<file path="config.mk">
export PLATFORM = ihp-sg13g2
export DESIGN_NAME = irq_controller
export DESIGN_NICKNAME = d
export VERILOG_FILES = /design/src/rtl/irq_ctrl_pkg.sv /design/src/rtl/irq_prio_enc.sv /design/src/rtl/irq_controller.sv
export SDC_FILE = /design/constraint.sdc
export NUM_CORES = 1
export LEC_CHECK = 0
export BUFFER_PORTS_ARGS = -buffer_cell sg13g2_buf_2
export CORE_ASPECT_RATIO = 1.5
export CORE_MARGIN = 22
export CORE_UTILIZATION = 30
export CTS_CLUSTER_SIZE = 6
export DETAILED_ROUTE_END_ITERATION = 12
export PLACE_DENSITY = 0.57
export SYNTH_ARGS = -nofsm -noshare
export SYNTH_HDL_FRONTEND = slang
export SYNTH_SLANG_ARGS = --single-unit
</file>
<file path="constraint.sdc">
create_clock -name clk -period 1.1 [get_ports clk]
set_clock_uncertainty 0.05 [all_clocks]
set_input_delay 0.165 -clock clk [delete_from_list [all_inputs] [get_ports clk]]
set_output_delay 0.165 -clock clk [all_outputs]
set_load 0.02 [all_outputs]
</file>
<file path="src/rtl/irq_ctrl_pkg.sv">
// Shared parameters and types for the interrupt controller slice.
package irq_ctrl_pkg;

   localparam int NUM_IRQ = 8;
   localparam int ID_W    = $clog2(NUM_IRQ);

   typedef enum logic {IDLE, PRESENT} irq_state_t;

   typedef logic [ID_W-1:0] irq_id_t;

endpackage

</file>
<file path="src/rtl/irq_prio_enc.sv">
// Priority encoder: reports the highest set request index and whether any bit is set.
module irq_prio_enc #(
   parameter int NUM_IRQ = 8,
   parameter int ID_W    = $clog2(NUM_IRQ)
) (
   input  logic [NUM_IRQ-1:0] req,
   output logic [ID_W-1:0]    id,
   output logic               valid
);

   // Ascending scan so the last (highest) set bit overwrites lower ones.
   always_comb begin
      id    = '0;
      valid = 1'b0;
      for (int i = 0; i < NUM_IRQ; i++) begin
         if (req[i]) begin
            id    = ID_W'(i);
            valid = 1'b1;
         end
      end
   end

endmodule

</file>
<file path="src/rtl/irq_controller.sv">
// Interrupt controller: pending capture, masking, priority arbitration,
// CPU req/ack presentation and in-service tracking with EOI.
module irq_controller
   import irq_ctrl_pkg::*;
#(
   parameter int NUM_IRQ = irq_ctrl_pkg::NUM_IRQ,
   parameter int ID_W    = $clog2(NUM_IRQ)
) (
   input  logic               clk,
   input  logic               rst_n,
   input  logic [NUM_IRQ-1:0] irq_src,
   input  logic [NUM_IRQ-1:0] edge_sel,
   input  logic [NUM_IRQ-1:0] irq_mask,
   input  logic               cpu_ack,
   input  logic               cpu_eoi,
   output logic               cpu_irq,
   output logic [ID_W-1:0]    cpu_irq_id,
   output logic [NUM_IRQ-1:0] in_service
);

   irq_state_t         state;
   logic [NUM_IRQ-1:0] pending;
   logic [NUM_IRQ-1:0] pending_nxt;
   logic [NUM_IRQ-1:0] prev_src;
   logic [NUM_IRQ-1:0] prev_sel;
   logic [NUM_IRQ-1:0] elig;
   logic [NUM_IRQ-1:0] ack_vec;
   logic [NUM_IRQ-1:0] eoi_vec;
   logic [ID_W-1:0]    best;
   logic [ID_W-1:0]    isr_top;
   logic               elig_valid;
   logic               isr_valid;
   logic               ack_fire;
   logic               cand;

   assign elig     = pending & ~irq_mask;
   assign ack_fire = (state == PRESENT) && cpu_ack;
   assign cand     = elig_valid && (!isr_valid || (best > isr_top));

   irq_prio_enc #(.NUM_IRQ(NUM_IRQ), .ID_W(ID_W)) u_elig_enc (
      .req   (elig),
      .id    (best),
      .valid (elig_valid)
   );

   irq_prio_enc #(.NUM_IRQ(NUM_IRQ), .ID_W(ID_W)) u_isr_enc (
      .req   (in_service),
      .id    (isr_top),
      .valid (isr_valid)
   );

   // Edge lines: a new rising edge beats a same-cycle ack; a mode change always clears.
   always_comb begin
      ack_vec = '0;
      eoi_vec = '0;
      if (ack_fire) ack_vec[cpu_irq_id] = 1'b1;
      if (cpu_eoi && isr_valid) eoi_vec[isr_top] = 1'b1;
      pending_nxt = ((edge_sel & ((irq_src & ~prev_src) | (pending & ~ack_vec)))
                    | (~edge_sel & irq_src))
                    & ~(edge_sel ^ prev_sel);
   end

   always_ff @(posedge clk or negedge rst_n) begin
      if (!rst_n) begin
         pending  <= '0;
         prev_src <= '0;
         prev_sel <= '0;
      end else begin
         pending  <= pending_nxt;
         prev_src <= irq_src;
         prev_sel <= edge_sel;
      end
   end

   always_ff @(posedge clk or negedge rst_n) begin
      if (!rst_n) begin
         state      <= IDLE;
         cpu_irq    <= 1'b0;
         cpu_irq_id <= '0;
         in_service <= '0;
      end else begin
         in_service <= (in_service & ~eoi_vec) | ack_vec;
         case (state)
            IDLE: begin
               if (cand) begin
                  state      <= PRESENT;
                  cpu_irq    <= 1'b1;
                  cpu_irq_id <= best;
               end
            end
            PRESENT: begin
               // The presented id stays frozen; only ack or withdrawal ends it.
               if (cpu_ack || !elig[cpu_irq_id]) begin
                  state   <= IDLE;
                  cpu_irq <= 1'b0;
               end
            end
            default: begin
               state   <= IDLE;
               cpu_irq <= 1'b0;
            end
         endcase
      end
   end

endmodule

</file>
==> flow_metrics.env, run 1 <==
export IMPL_layout_drive_gt1_share_pct=21.72
export IMPL_clk_path_buf_depth=2
export IMPL_synth_seq_area_share_pct=56.70
export IMPL_syn_area_um2=3197
export IMPL_fin_tns_setup_ps=-508.3
export IMPL_final_cells=290
export IMPL_path_max_fanout=4
export IMPL_place_gp_congestion=0.5049
export IMPL_grt_pass1_vias=1638
export IMPL_io_buffers=39
export IMPL_synth_common_cells="dfrbpq_1, o21ai_1, nand2b_1"
export IMPL_grt_setup_unrepaired="yes"
export IMPL_synth_warnings=1
export IMPL_clk_latency_ps=230
export IMPL_routed_via_density=5.424
export IMPL_root_buffer="buf_4"
export IMPL_yosysTopAreaCell="dfrbpq_1"
export IMPL_num_vias=1573
export IMPL_power_switching_mw=1.028
export IMPL_placedCellCount=258
export IMPL_die_w_um=128.3
export IMPL_min_period_ps=1211
export IMPL_synth_cells=179
export IMPL_cts_tree="done"
export IMPL_crit_arrival_ps=1270
export IMPL_cp_data_required_time_ps=1160
export IMPL_track_usage_pct=4.575
export IMPL_post_synth_top_count_cell="dfrbpq_1"
export IMPL_place_area_um2=3843
export IMPL_avgSynthCellArea_um2=17.86
export IMPL_area_delta_synth_final_pct=34.34
export IMPL_post_drt_wl_per_cell_um=23.39
export IMPL_violations="negative setup slack"
export IMPL_crit_path_end_kind="flop"
export IMPL_first_iter_violations=57
export IMPL_fp_coreArea_um2=10480
export IMPL_grt_pass1_wl_um=10330
export IMPL_htreeDepth=3
export IMPL_p_seq_share_pct=55.8
export IMPL_hold_ws_ps=48.00
export IMPL_slew_headroom_pct=91.81
export IMPL_diodes=0
export IMPL_status="finished with violations"
export IMPL_n_tap_cell=0
export IMPL_synth_ff_type="dfrbpq_1"
export IMPL_clock_sinks=37
export IMPL_power_density_nw_per_um2=940.8
export IMPL_grt_max_degree=9
export IMPL_dpl_hpwl_um=5402
export IMPL_antenna_found_initial=0
export IMPL_ys_seq_elements=37
export IMPL_power_frac_comb_pct=29.1
export IMPL_slew_violations=0
export IMPL_period_share_pct=110.1
export IMPL_path_class="reg -> reg"
export IMPL_fin_nets=317
export IMPL_drc_errors=0
export IMPL_synth_top_cell_area_share_pct=56.70
export IMPL_switching_share_pct=25.45
export IMPL_setup_viol=5
export IMPL_fillers=683
export IMPL_ant_nets=0
export IMPL_syn_num_nets=207
export IMPL_io_pins=40
export IMPL_numCtsBuffers=9
export IMPL_tightestPinTransition_ps=205.5
export IMPL_p_int_mw=3.012
export IMPL_fmax_mhz=825.6
export IMPL_gr_total_overflow=0
export IMPL_hold_violations=0
export IMPL_row_count=33
export IMPL_clk_pin_slew_ps=40
export IMPL_p_leak_nw=406.0
export IMPL_die_area_um2=21860
export IMPL_holdCritPathClass="in -> reg"
export IMPL_crit_chain="nor2b_2, or4_1, o21ai_1, nor2_1, a21oi_2, mux2_1"
export IMPL_final_core_util_pct=40.99
export IMPL_start_kind="flop"
export IMPL_ys_types=24
export IMPL_drv_fanout=0
export IMPL_initial_utilization_pct=30.51
export IMPL_cp_slowest_stage_delay_ps=240
export IMPL_yosys_top_cells_area="dfrbpq_1, o21ai_1, nand2b_1"
export IMPL_drt_total_wl_um=6782
export IMPL_critPathSlowestCell="or4_1"
export IMPL_setup_ws_ps=-111.2
export IMPL_dr_pass1_iters=4
export IMPL_power_share_clock_pct=15.2
export IMPL_drv_cap=0
export IMPL_fin_area_um2=4295
export IMPL_ir_drop_mv=5.197
export IMPL_die_h_um=170.4
## worst paths after layout
kind,from,endpoint,slack (ps),cells after the start
max in group asynchronous,rst_n,prev_src[2]$_DFF_PN0_,600,2
worst max register to register,pending[1]$_DFF_PN0_,cpu_irq_id[1]$_DFFE_PN0P_,-110,6
worst max-delay path,pending[1]$_DFF_PN0_,cpu_irq_id[1]$_DFFE_PN0P_,-110,6
worst min register to register,prev_sel[0]$_DFF_PN0_,pending[0]$_DFF_PN0_,240,2
worst min-delay path,cpu_eoi,in_service[7]$_DFF_PN0_,50,2
min in group asynchronous,rst_n,prev_src[1]$_DFF_PN0_,250,2
## logic make-up (layout without fill, tap and decap cells)
logic type | Yosys count | in the layout | share of synthesized area [%]
AOI/OAI and AO/OA | 45 | 45 | 13.73
DFF | 37 | 37 | 56.70
muxes | 6 | 6 | 4.030
buffers and inverters | 12 | 123 | 2.327
and+or+nand+nor | 79 | 79 | 23.21
## metrics by stage
stage | total power, mW | worst slack (ps)
finish | 4.040 | -111.2
detailed placement | 3.410 | -90.61
global route | 4.260 | -145.5
floorplan | 2.953 | 0.1397
global placement | 3.406 | -62.25
CTS | 4.073 | -93.13
## what timing repair did
action | CTS | global route
gates resized for setup | 2 | 4
pin swaps | 3 | 3
setup buffers | 3 | 1
hold buffers | 16 | 0
setup endpoints to repair | 5 | 8
endpoints found under the hold margin | 16 | 0
cloned | 0 | 0
## cells in the final DEF, fill, tap and decap left out
cell type	Yosys	final
a21o_1	2	2
a21oi_1	4	4
a21oi_2	2	2
a221oi_1	1	1
a22oi_1	4	4
and2_1	3	3
buf_1	0	41
buf_2	0	42
buf_4	1	10
dfrbpq_1	37	33
dfrbpq_2	0	4
dlygate4sd3_1	0	16
inv_1	11	14
mux2_1	5	5
mux4_1	1	1
nand2_1	14	14
nand2b_1	16	16
nand2b_2	3	3
nand3_1	5	5
nand3b_1	7	7
nand4_1	2	2
nor2_1	7	7
nor2b_1	10	9
nor2b_2	0	1
nor3_1	2	2
nor4_2	1	1
o21ai_1	32	32
or2_1	8	8
or4_1	1	1
## critical path, delay by kind of cell, from the launching register on
kind	cells	cell delay, ps
and+or+nand+nor	3	410
AOI/OAI and AO/OA	2	290
DFF	1	180
muxes	1	180
## sequential cells by signal, indices dropped and copies added, names as in the netlist
name and flops:
pending 8, state 1, in_service 8, prev_src 8
cpu_irq_id 3, prev_sel 8, cpu_irq 1
## cell type report
type                            count  area, µm²  share of cell area [%]
Inverter                           11      59.88                   1.394
Clock inverter                      3      16.33                  0.3802
Sequential cell                    37       1820                   42.37
Clock buffer                        9      130.6                   3.042
Multi-Input combinational cell    130       1314                   30.59
Timing Repair Buffer              100      954.4                   22.22
## metal layers
layer	routed length (µm)	global-route usage, %	part of all wire, %	up-vias
Metal3	2842	6.871	42	14
Metal1	-	-	-	874
Metal2	3817	12.04	56	685
Metal5	0	0	0	-
Metal4	123	0	1.8	0
## power groups by stage
stage	Combinational, mW	Clock [mW]	Sequential (mW)
floorplan	0.634	0	2.32
global placement	1.14	0	2.27
detailed placement	1.14	0	2.27
CTS	1.18	0.636	2.25
global route	1.29	0.695	2.28
finish	1.17	0.614	2.25
No activity file was read; power rests on OpenSTA's default activity.
==> run 2, diff against run 1 <==
--- a/config.mk
+++ b/config.mk
@@ -5,13 +5,13 @@
 export SDC_FILE = /design/constraint.sdc
 export NUM_CORES = 1
 export LEC_CHECK = 0
-export BUFFER_PORTS_ARGS = -buffer_cell sg13g2_buf_2
 export CORE_ASPECT_RATIO = 1.5
 export CORE_MARGIN = 22
 export CORE_UTILIZATION = 30
 export CTS_CLUSTER_SIZE = 6
 export DETAILED_ROUTE_END_ITERATION = 12
-export PLACE_DENSITY = 0.57
+export DONT_BUFFER_PORTS = 1
+export PLACE_DENSITY = 0.52
 export SYNTH_ARGS = -nofsm -noshare
 export SYNTH_HDL_FRONTEND = slang
 export SYNTH_SLANG_ARGS = --single-unit
==> constraint.sdc (replaced) <==
create_clock -name clk -period 0.99 [get_ports clk]
set_clock_uncertainty 0.05 [all_clocks]
set_input_delay 0.1485 -clock clk [delete_from_list [all_inputs] [get_ports clk]]
set_output_delay 0.1485 -clock clk [all_outputs]
set_load 0.02 [all_outputs]
==> flow_metrics.env, run 2 (same netlist as run 1, synthesis figures left out) <==
export IMPL_dp_slack_ps=-148.9
export IMPL_routed_via_density=5.510
export IMPL_layout_commonest_cell="buf_1"
export IMPL_n_tap_cell=0
export IMPL_fp_coreArea_um2=10480
export IMPL_antenna_found_initial=0
export IMPL_diodes=0
export IMPL_crit_chain="dlygate4sd3_1"
export IMPL_holdCritPathClass="in -> reg"
export IMPL_htreeDepth=3
export IMPL_grt_max_degree=27
export IMPL_rrSetupSlack_ps=-160
export IMPL_ant_nets=0
export IMPL_wl_metal3_um=2816
export IMPL_row_count=33
export IMPL_start_kind="primary input"
export IMPL_area_delta_synth_final_pct=34.73
export IMPL_place_gp_congestion=0.5070
export IMPL_ir_drop_mv=5.651
export IMPL_path_class="in -> async"
export IMPL_drt_total_wl_um=7122
export IMPL_wl_metal4_um=73
export IMPL_fin_nets=309
export IMPL_clk_pin_slew_ps=40
export IMPL_layout_drive_gt1_share_pct=14.69
export IMPL_drv_fanout=1
export IMPL_final_cells=286
export IMPL_cp_data_required_time_ps=850
export IMPL_cpLargestDelayFamily="buffers and inverters"
export IMPL_die_w_um=128.3
export IMPL_clock_sinks=37
export IMPL_track_usage_pct=4.783
export IMPL_mostFrequentLayoutCells="buf_1, o21ai_1, dfrbpq_1"
export IMPL_power_density_nw_per_um2=1082
export IMPL_crit_buf_inv=1
export IMPL_grt_pass1_wl_um=10710
export IMPL_dr_pass1_iters=4
export IMPL_hold_violations=0
export IMPL_crit_arrival_ps=1010
export IMPL_min_period_ps=1152
export IMPL_placedCellCount=244
export IMPL_setup_viol=34
export IMPL_clk_path_buf_depth=2
export IMPL_slew_headroom_pct=70.15
export IMPL_die_h_um=170.4
export IMPL_die_area_um2=21860
export IMPL_status="finished with violations"
export IMPL_post_drt_wl_per_cell_um=24.90
export IMPL_finalPower_mw=4.661
export IMPL_fmax_mhz=868.4
export IMPL_critPathSlowestCell="dlygate4sd3_1"
export IMPL_first_iter_violations=62
export IMPL_io_pins=40
export IMPL_numCtsBuffers=9
export IMPL_fin_area_um2=4307
export IMPL_cp_slowest_stage_delay_ps=860
export IMPL_violations="max-fanout violations, negative setup slack"
export IMPL_place_area_um2=3687
export IMPL_hold_ws_ps=30.60
export IMPL_root_buffer="buf_4"
export IMPL_gr_total_overflow=0
export IMPL_tightestPinTransition_ps=748.5
export IMPL_initial_utilization_pct=30.51
export IMPL_clk_latency_ps=230
export IMPL_p_leak_nw=401.4
export IMPL_dpl_hpwl_um=5305
export IMPL_wl_metal2_um=4232
export IMPL_crit_path_end_kind="async pin"
export IMPL_drc_errors=0
export IMPL_grt_pass1_vias=1570
export IMPL_path_max_fanout=25
export IMPL_setup_ws_ps=-161.5
export IMPL_num_vias=1576
export IMPL_io_buffers=0
export IMPL_drv_cap=0
export IMPL_slew_violations=0
export IMPL_period_share_pct=116.3
export IMPL_cts_tree="done"
export IMPL_grt_setup_unrepaired="yes"
[run 2: final cells by class]
| cell class | count | area [µm²] |
|---|---|---|
| Multi-Input combinational cell | 130 | 1354 |
| Clock inverter | 3 | 16.33 |
| Timing Repair Buffer | 92 | 892.7 |
| Fill cell | 686 | 6171 |
| Sequential cell | 37 | 1825 |
| Clock buffer | 13 | 159.7 |
| Inverter | 11 | 59.88 |
[run 2: final timing paths]
check	startpoint	to	cells past startpoint
worst max-delay path	rst_n	prev_sel[6]$_DFF_PN0_	1
worst min-delay path	edge_sel[7]	pending[7]$_DFF_PN0_	3
worst max register to register	pending[3]$_DFF_PN0_	cpu_irq_id[1]$_DFFE_PN0P_	6
worst min register to register	prev_sel[2]$_DFF_PN0_	pending[2]$_DFF_PN0_	2
max in group clk	pending[3]$_DFF_PN0_	cpu_irq_id[1]$_DFFE_PN0P_	6
min in group asynchronous	rst_n	in_service[2]$_DFF_PN0_	2
[run 2: what timing repair did]
action	4_1_cts	5_1_grt
hold buffers	19	1
hold endpoints to repair	38	25
endpoints found under the setup margin	13	26
pin swaps	10	8
resized for setup	8	15
setup buffers	1	3
[run 2: where the power goes]
group | internal, mW | switching (mW)
Combinational | 0.718 | 0.676
Clock | 0.387 | 0.361
Sequential | 2.35 | 0.168
[run 2: per-stage QoR]
stage | util (%) | setup TNS [ps]
final | 41.11 | -4756
after global routing | 41.11 | -6761
after CTS | 40.09 | -810.0
after detailed placement | 35.19 | -896.2
after global placement | 35.19 | -801.5
after floorplan | - | -383.1
[run 2: per-layer routing]
layer	up-vias	track usage [%]	share of wire (%)
Metal4	0	0	1.0
Metal2	699	13.23	59
Metal1	861	-	-
Metal5	-	0	0
Metal3	16	6.688	40
[run 2: tightest hold or removal path, stage by stage]
cell and delay (ps):
o21ai_1 50, nand2_1 40, nand2_1 40
==> run 3, diff against run 2 <==
==> constraint.sdc (replaced) <==
create_clock -name clk -period 0.99 [get_ports clk]
set_clock_uncertainty 0.05 [all_clocks]
set_input_delay 0.198 -clock clk [delete_from_list [all_inputs] [get_ports clk]]
set_output_delay 0.198 -clock clk [all_outputs]
set_load 0.02 [all_outputs]
==> flow_metrics.env, run 3 (same netlist as run 1, synthesis figures left out) <==
export IMPL_clk_latency_ps=220
export IMPL_routed_via_density=5.462
export IMPL_power_density_nw_per_um2=1056
export IMPL_gr_total_overflow=0
export IMPL_tightestPinTransition_ps=229.8
export IMPL_crit_chain="nor2b_1, or4_1, o21ai_1, nor2_1, a21oi_2, mux2_1"
export IMPL_wl_metal4_um=94
export IMPL_holdCritPathClass="in -> reg"
export IMPL_track_usage_pct=4.745
export IMPL_fin_nets=313
export IMPL_row_count=33
export IMPL_first_iter_violations=58
export IMPL_drt_total_wl_um=7049
export IMPL_dr_pass1_iters=4
export IMPL_area_delta_synth_final_pct=34.68
export IMPL_fillers=661
export IMPL_ant_nets=0
export IMPL_antenna_found_initial=0
export IMPL_fmax_mhz=855.7
export IMPL_root_buffer="buf_4"
export IMPL_drv_cap=0
export IMPL_hold_violations=0
export IMPL_place_area_um2=3705
export IMPL_num_vias=1562
export IMPL_cts_tree="done"
export IMPL_diodes=0
export IMPL_dpl_hpwl_um=5348
export IMPL_htreeDepth=3
export IMPL_die_w_um=128.3
export IMPL_finalPower_mw=4.545
export IMPL_p_int_mw=3.409
export IMPL_min_from="edge_sel[3]"
export IMPL_power_switching_mw=1.136
export IMPL_initial_utilization_pct=30.51
export IMPL_wl_metal2_um=4253
export IMPL_switching_share_pct=24.98
export IMPL_place_gp_congestion=0.4955
export IMPL_dr_max_layer_used="Metal4"
export IMPL_layout_drive_gt1_share_pct=17.83
export IMPL_power_frac_comb_pct=29.9
export IMPL_rrSetupSlack_ps=-180
export IMPL_mostFrequentLayoutCells="buf_1, o21ai_1, dfrbpq_1"
export IMPL_placedCellCount=247
export IMPL_cp_slowest_stage_delay_ps=220
export IMPL_grt_pass1_vias=1583
export IMPL_n_tap_cell=0
export IMPL_start_kind="flop"
export IMPL_path_max_fanout=4
export IMPL_io_pins=40
export IMPL_dp_slack_ps=-190.1
export IMPL_clock_sinks=37
export IMPL_p_seq_share_pct=54.9
export IMPL_violations="negative setup slack"
export IMPL_power_share_clock_pct=15.2
export IMPL_grt_setup_unrepaired="yes"
export IMPL_slew_violations=0
export IMPL_die_h_um=170.4
export IMPL_whs_endpoint="pending[3]$_DFF_PN0_"
export IMPL_grt_max_degree=38
export IMPL_slew_headroom_pct=90.84
export IMPL_fin_tns_setup_ps=-875.7
export IMPL_drc_errors=0
export IMPL_crit_path_end_kind="flop"
export IMPL_clk_pin_slew_ps=40
export IMPL_post_drt_wl_per_cell_um=24.65
export IMPL_critPathSlowestCell="or4_1"
export IMPL_path_class="reg -> reg"
export IMPL_r2r_start="pending[2]$_DFF_PN0_"
export IMPL_min_period_ps=1169
export IMPL_layout_commonest_cell="buf_1"
export IMPL_cp_data_required_time_ps=1050
export IMPL_timing_rr_end="cpu_irq_id[2]$_DFFE_PN0P_"
export IMPL_min_path_cells=1
export IMPL_period_share_pct=118.0
export IMPL_wl_metal3_um=2701
export IMPL_io_buffers=0
export IMPL_r2r_cells=6
export IMPL_ir_drop_mv=4.066
export IMPL_crit_arrival_ps=1230
export IMPL_setup_viol=7
export IMPL_drv_fanout=0
export IMPL_status="finished with violations"
export IMPL_numCtsBuffers=9
export IMPL_grt_pass1_wl_um=10840
export IMPL_fin_area_um2=4306
export IMPL_setup_ws_ps=-178.6
export IMPL_final_cells=286
export IMPL_p_leak_nw=409.2
export IMPL_die_area_um2=21860
export IMPL_clk_path_buf_depth=2
export IMPL_fp_coreArea_um2=10480
-- run 3: how the worst max path moves through the flow --
stage,start,to,slack [ps],depth (start not counted)
finish,pending[2]$_DFF_PN0_,cpu_irq_id[2]$_DFFE_PN0P_,-180,6
global route,pending[4]$_DFF_PN0_,cpu_irq_id[2]$_DFFE_PN0P_,-240,6
CTS,pending[1]$_DFF_PN0_,cpu_irq_id[2]$_DFFE_PN0P_,-180,6
detailed placement,irq_mask[2],cpu_irq_id[2]$_DFFE_PN0P_,-190,6
global placement,irq_mask[5],cpu_irq_id[0]$_DFFE_PN0P_,-200,7
floorplan,irq_mask[5],cpu_irq_id[2]$_DFFE_PN0P_,-130,6
-- run 3: metrics by stage --
stage	utilization [%]	hold WS, ps
finish	41.09	8.379
detailed placement	35.36	180.8
global placement	35.36	180.7
CTS	40.16	1.903
global route	41.09	-5.676
floorplan	-	180.2
-- run 3: metal layers --
layer,GRT usage [%],vias up
Metal2,13.60,685
Metal5,0,-
Metal4,0,0
Metal1,-,859
Metal3,6.272,18
-- run 3: layout make-up --
cell class                 instances  area, µm²  area share, %
sequential                        37       1831          42.52
multi-input combinational        130       1357          31.52
timing repair buffer              96      910.8          21.15
clock buffer                       9      130.6          3.034
inverter                          11      59.88          1.391
clock inverter                     3      16.33         0.3793
-- run 3: what timing repair did --
action	4_1_cts	5_1_grt
setup buffers	7	5
gates cloned	0	0
pin swaps	12	21
hold buffers	17	0
setup endpoints to repair	14	23
resized for setup	9	22
endpoints found under the hold margin	21	0
-- run 3: critical path, delay by kind of cell, from the launching register on --
kind | cells | cell delay [ps]
and+or+nand+nor | 3 | 370
DFF | 1 | 190
muxes | 1 | 180
AOI/OAI and AO/OA | 2 | 260
-- run 3: power groups by stage --
stage / combinational [mW] / clock [mW] / sequential (mW)
finish: 1.36 / 0.690 / 2.50
global route: 1.50 / 0.783 / 2.52
CTS: 1.27 / 0.703 / 2.48
floorplan: 0.724 / 0 / 2.58
global placement: 1.16 / 0 / 2.50
detailed placement: 1.17 / 0 / 2.50
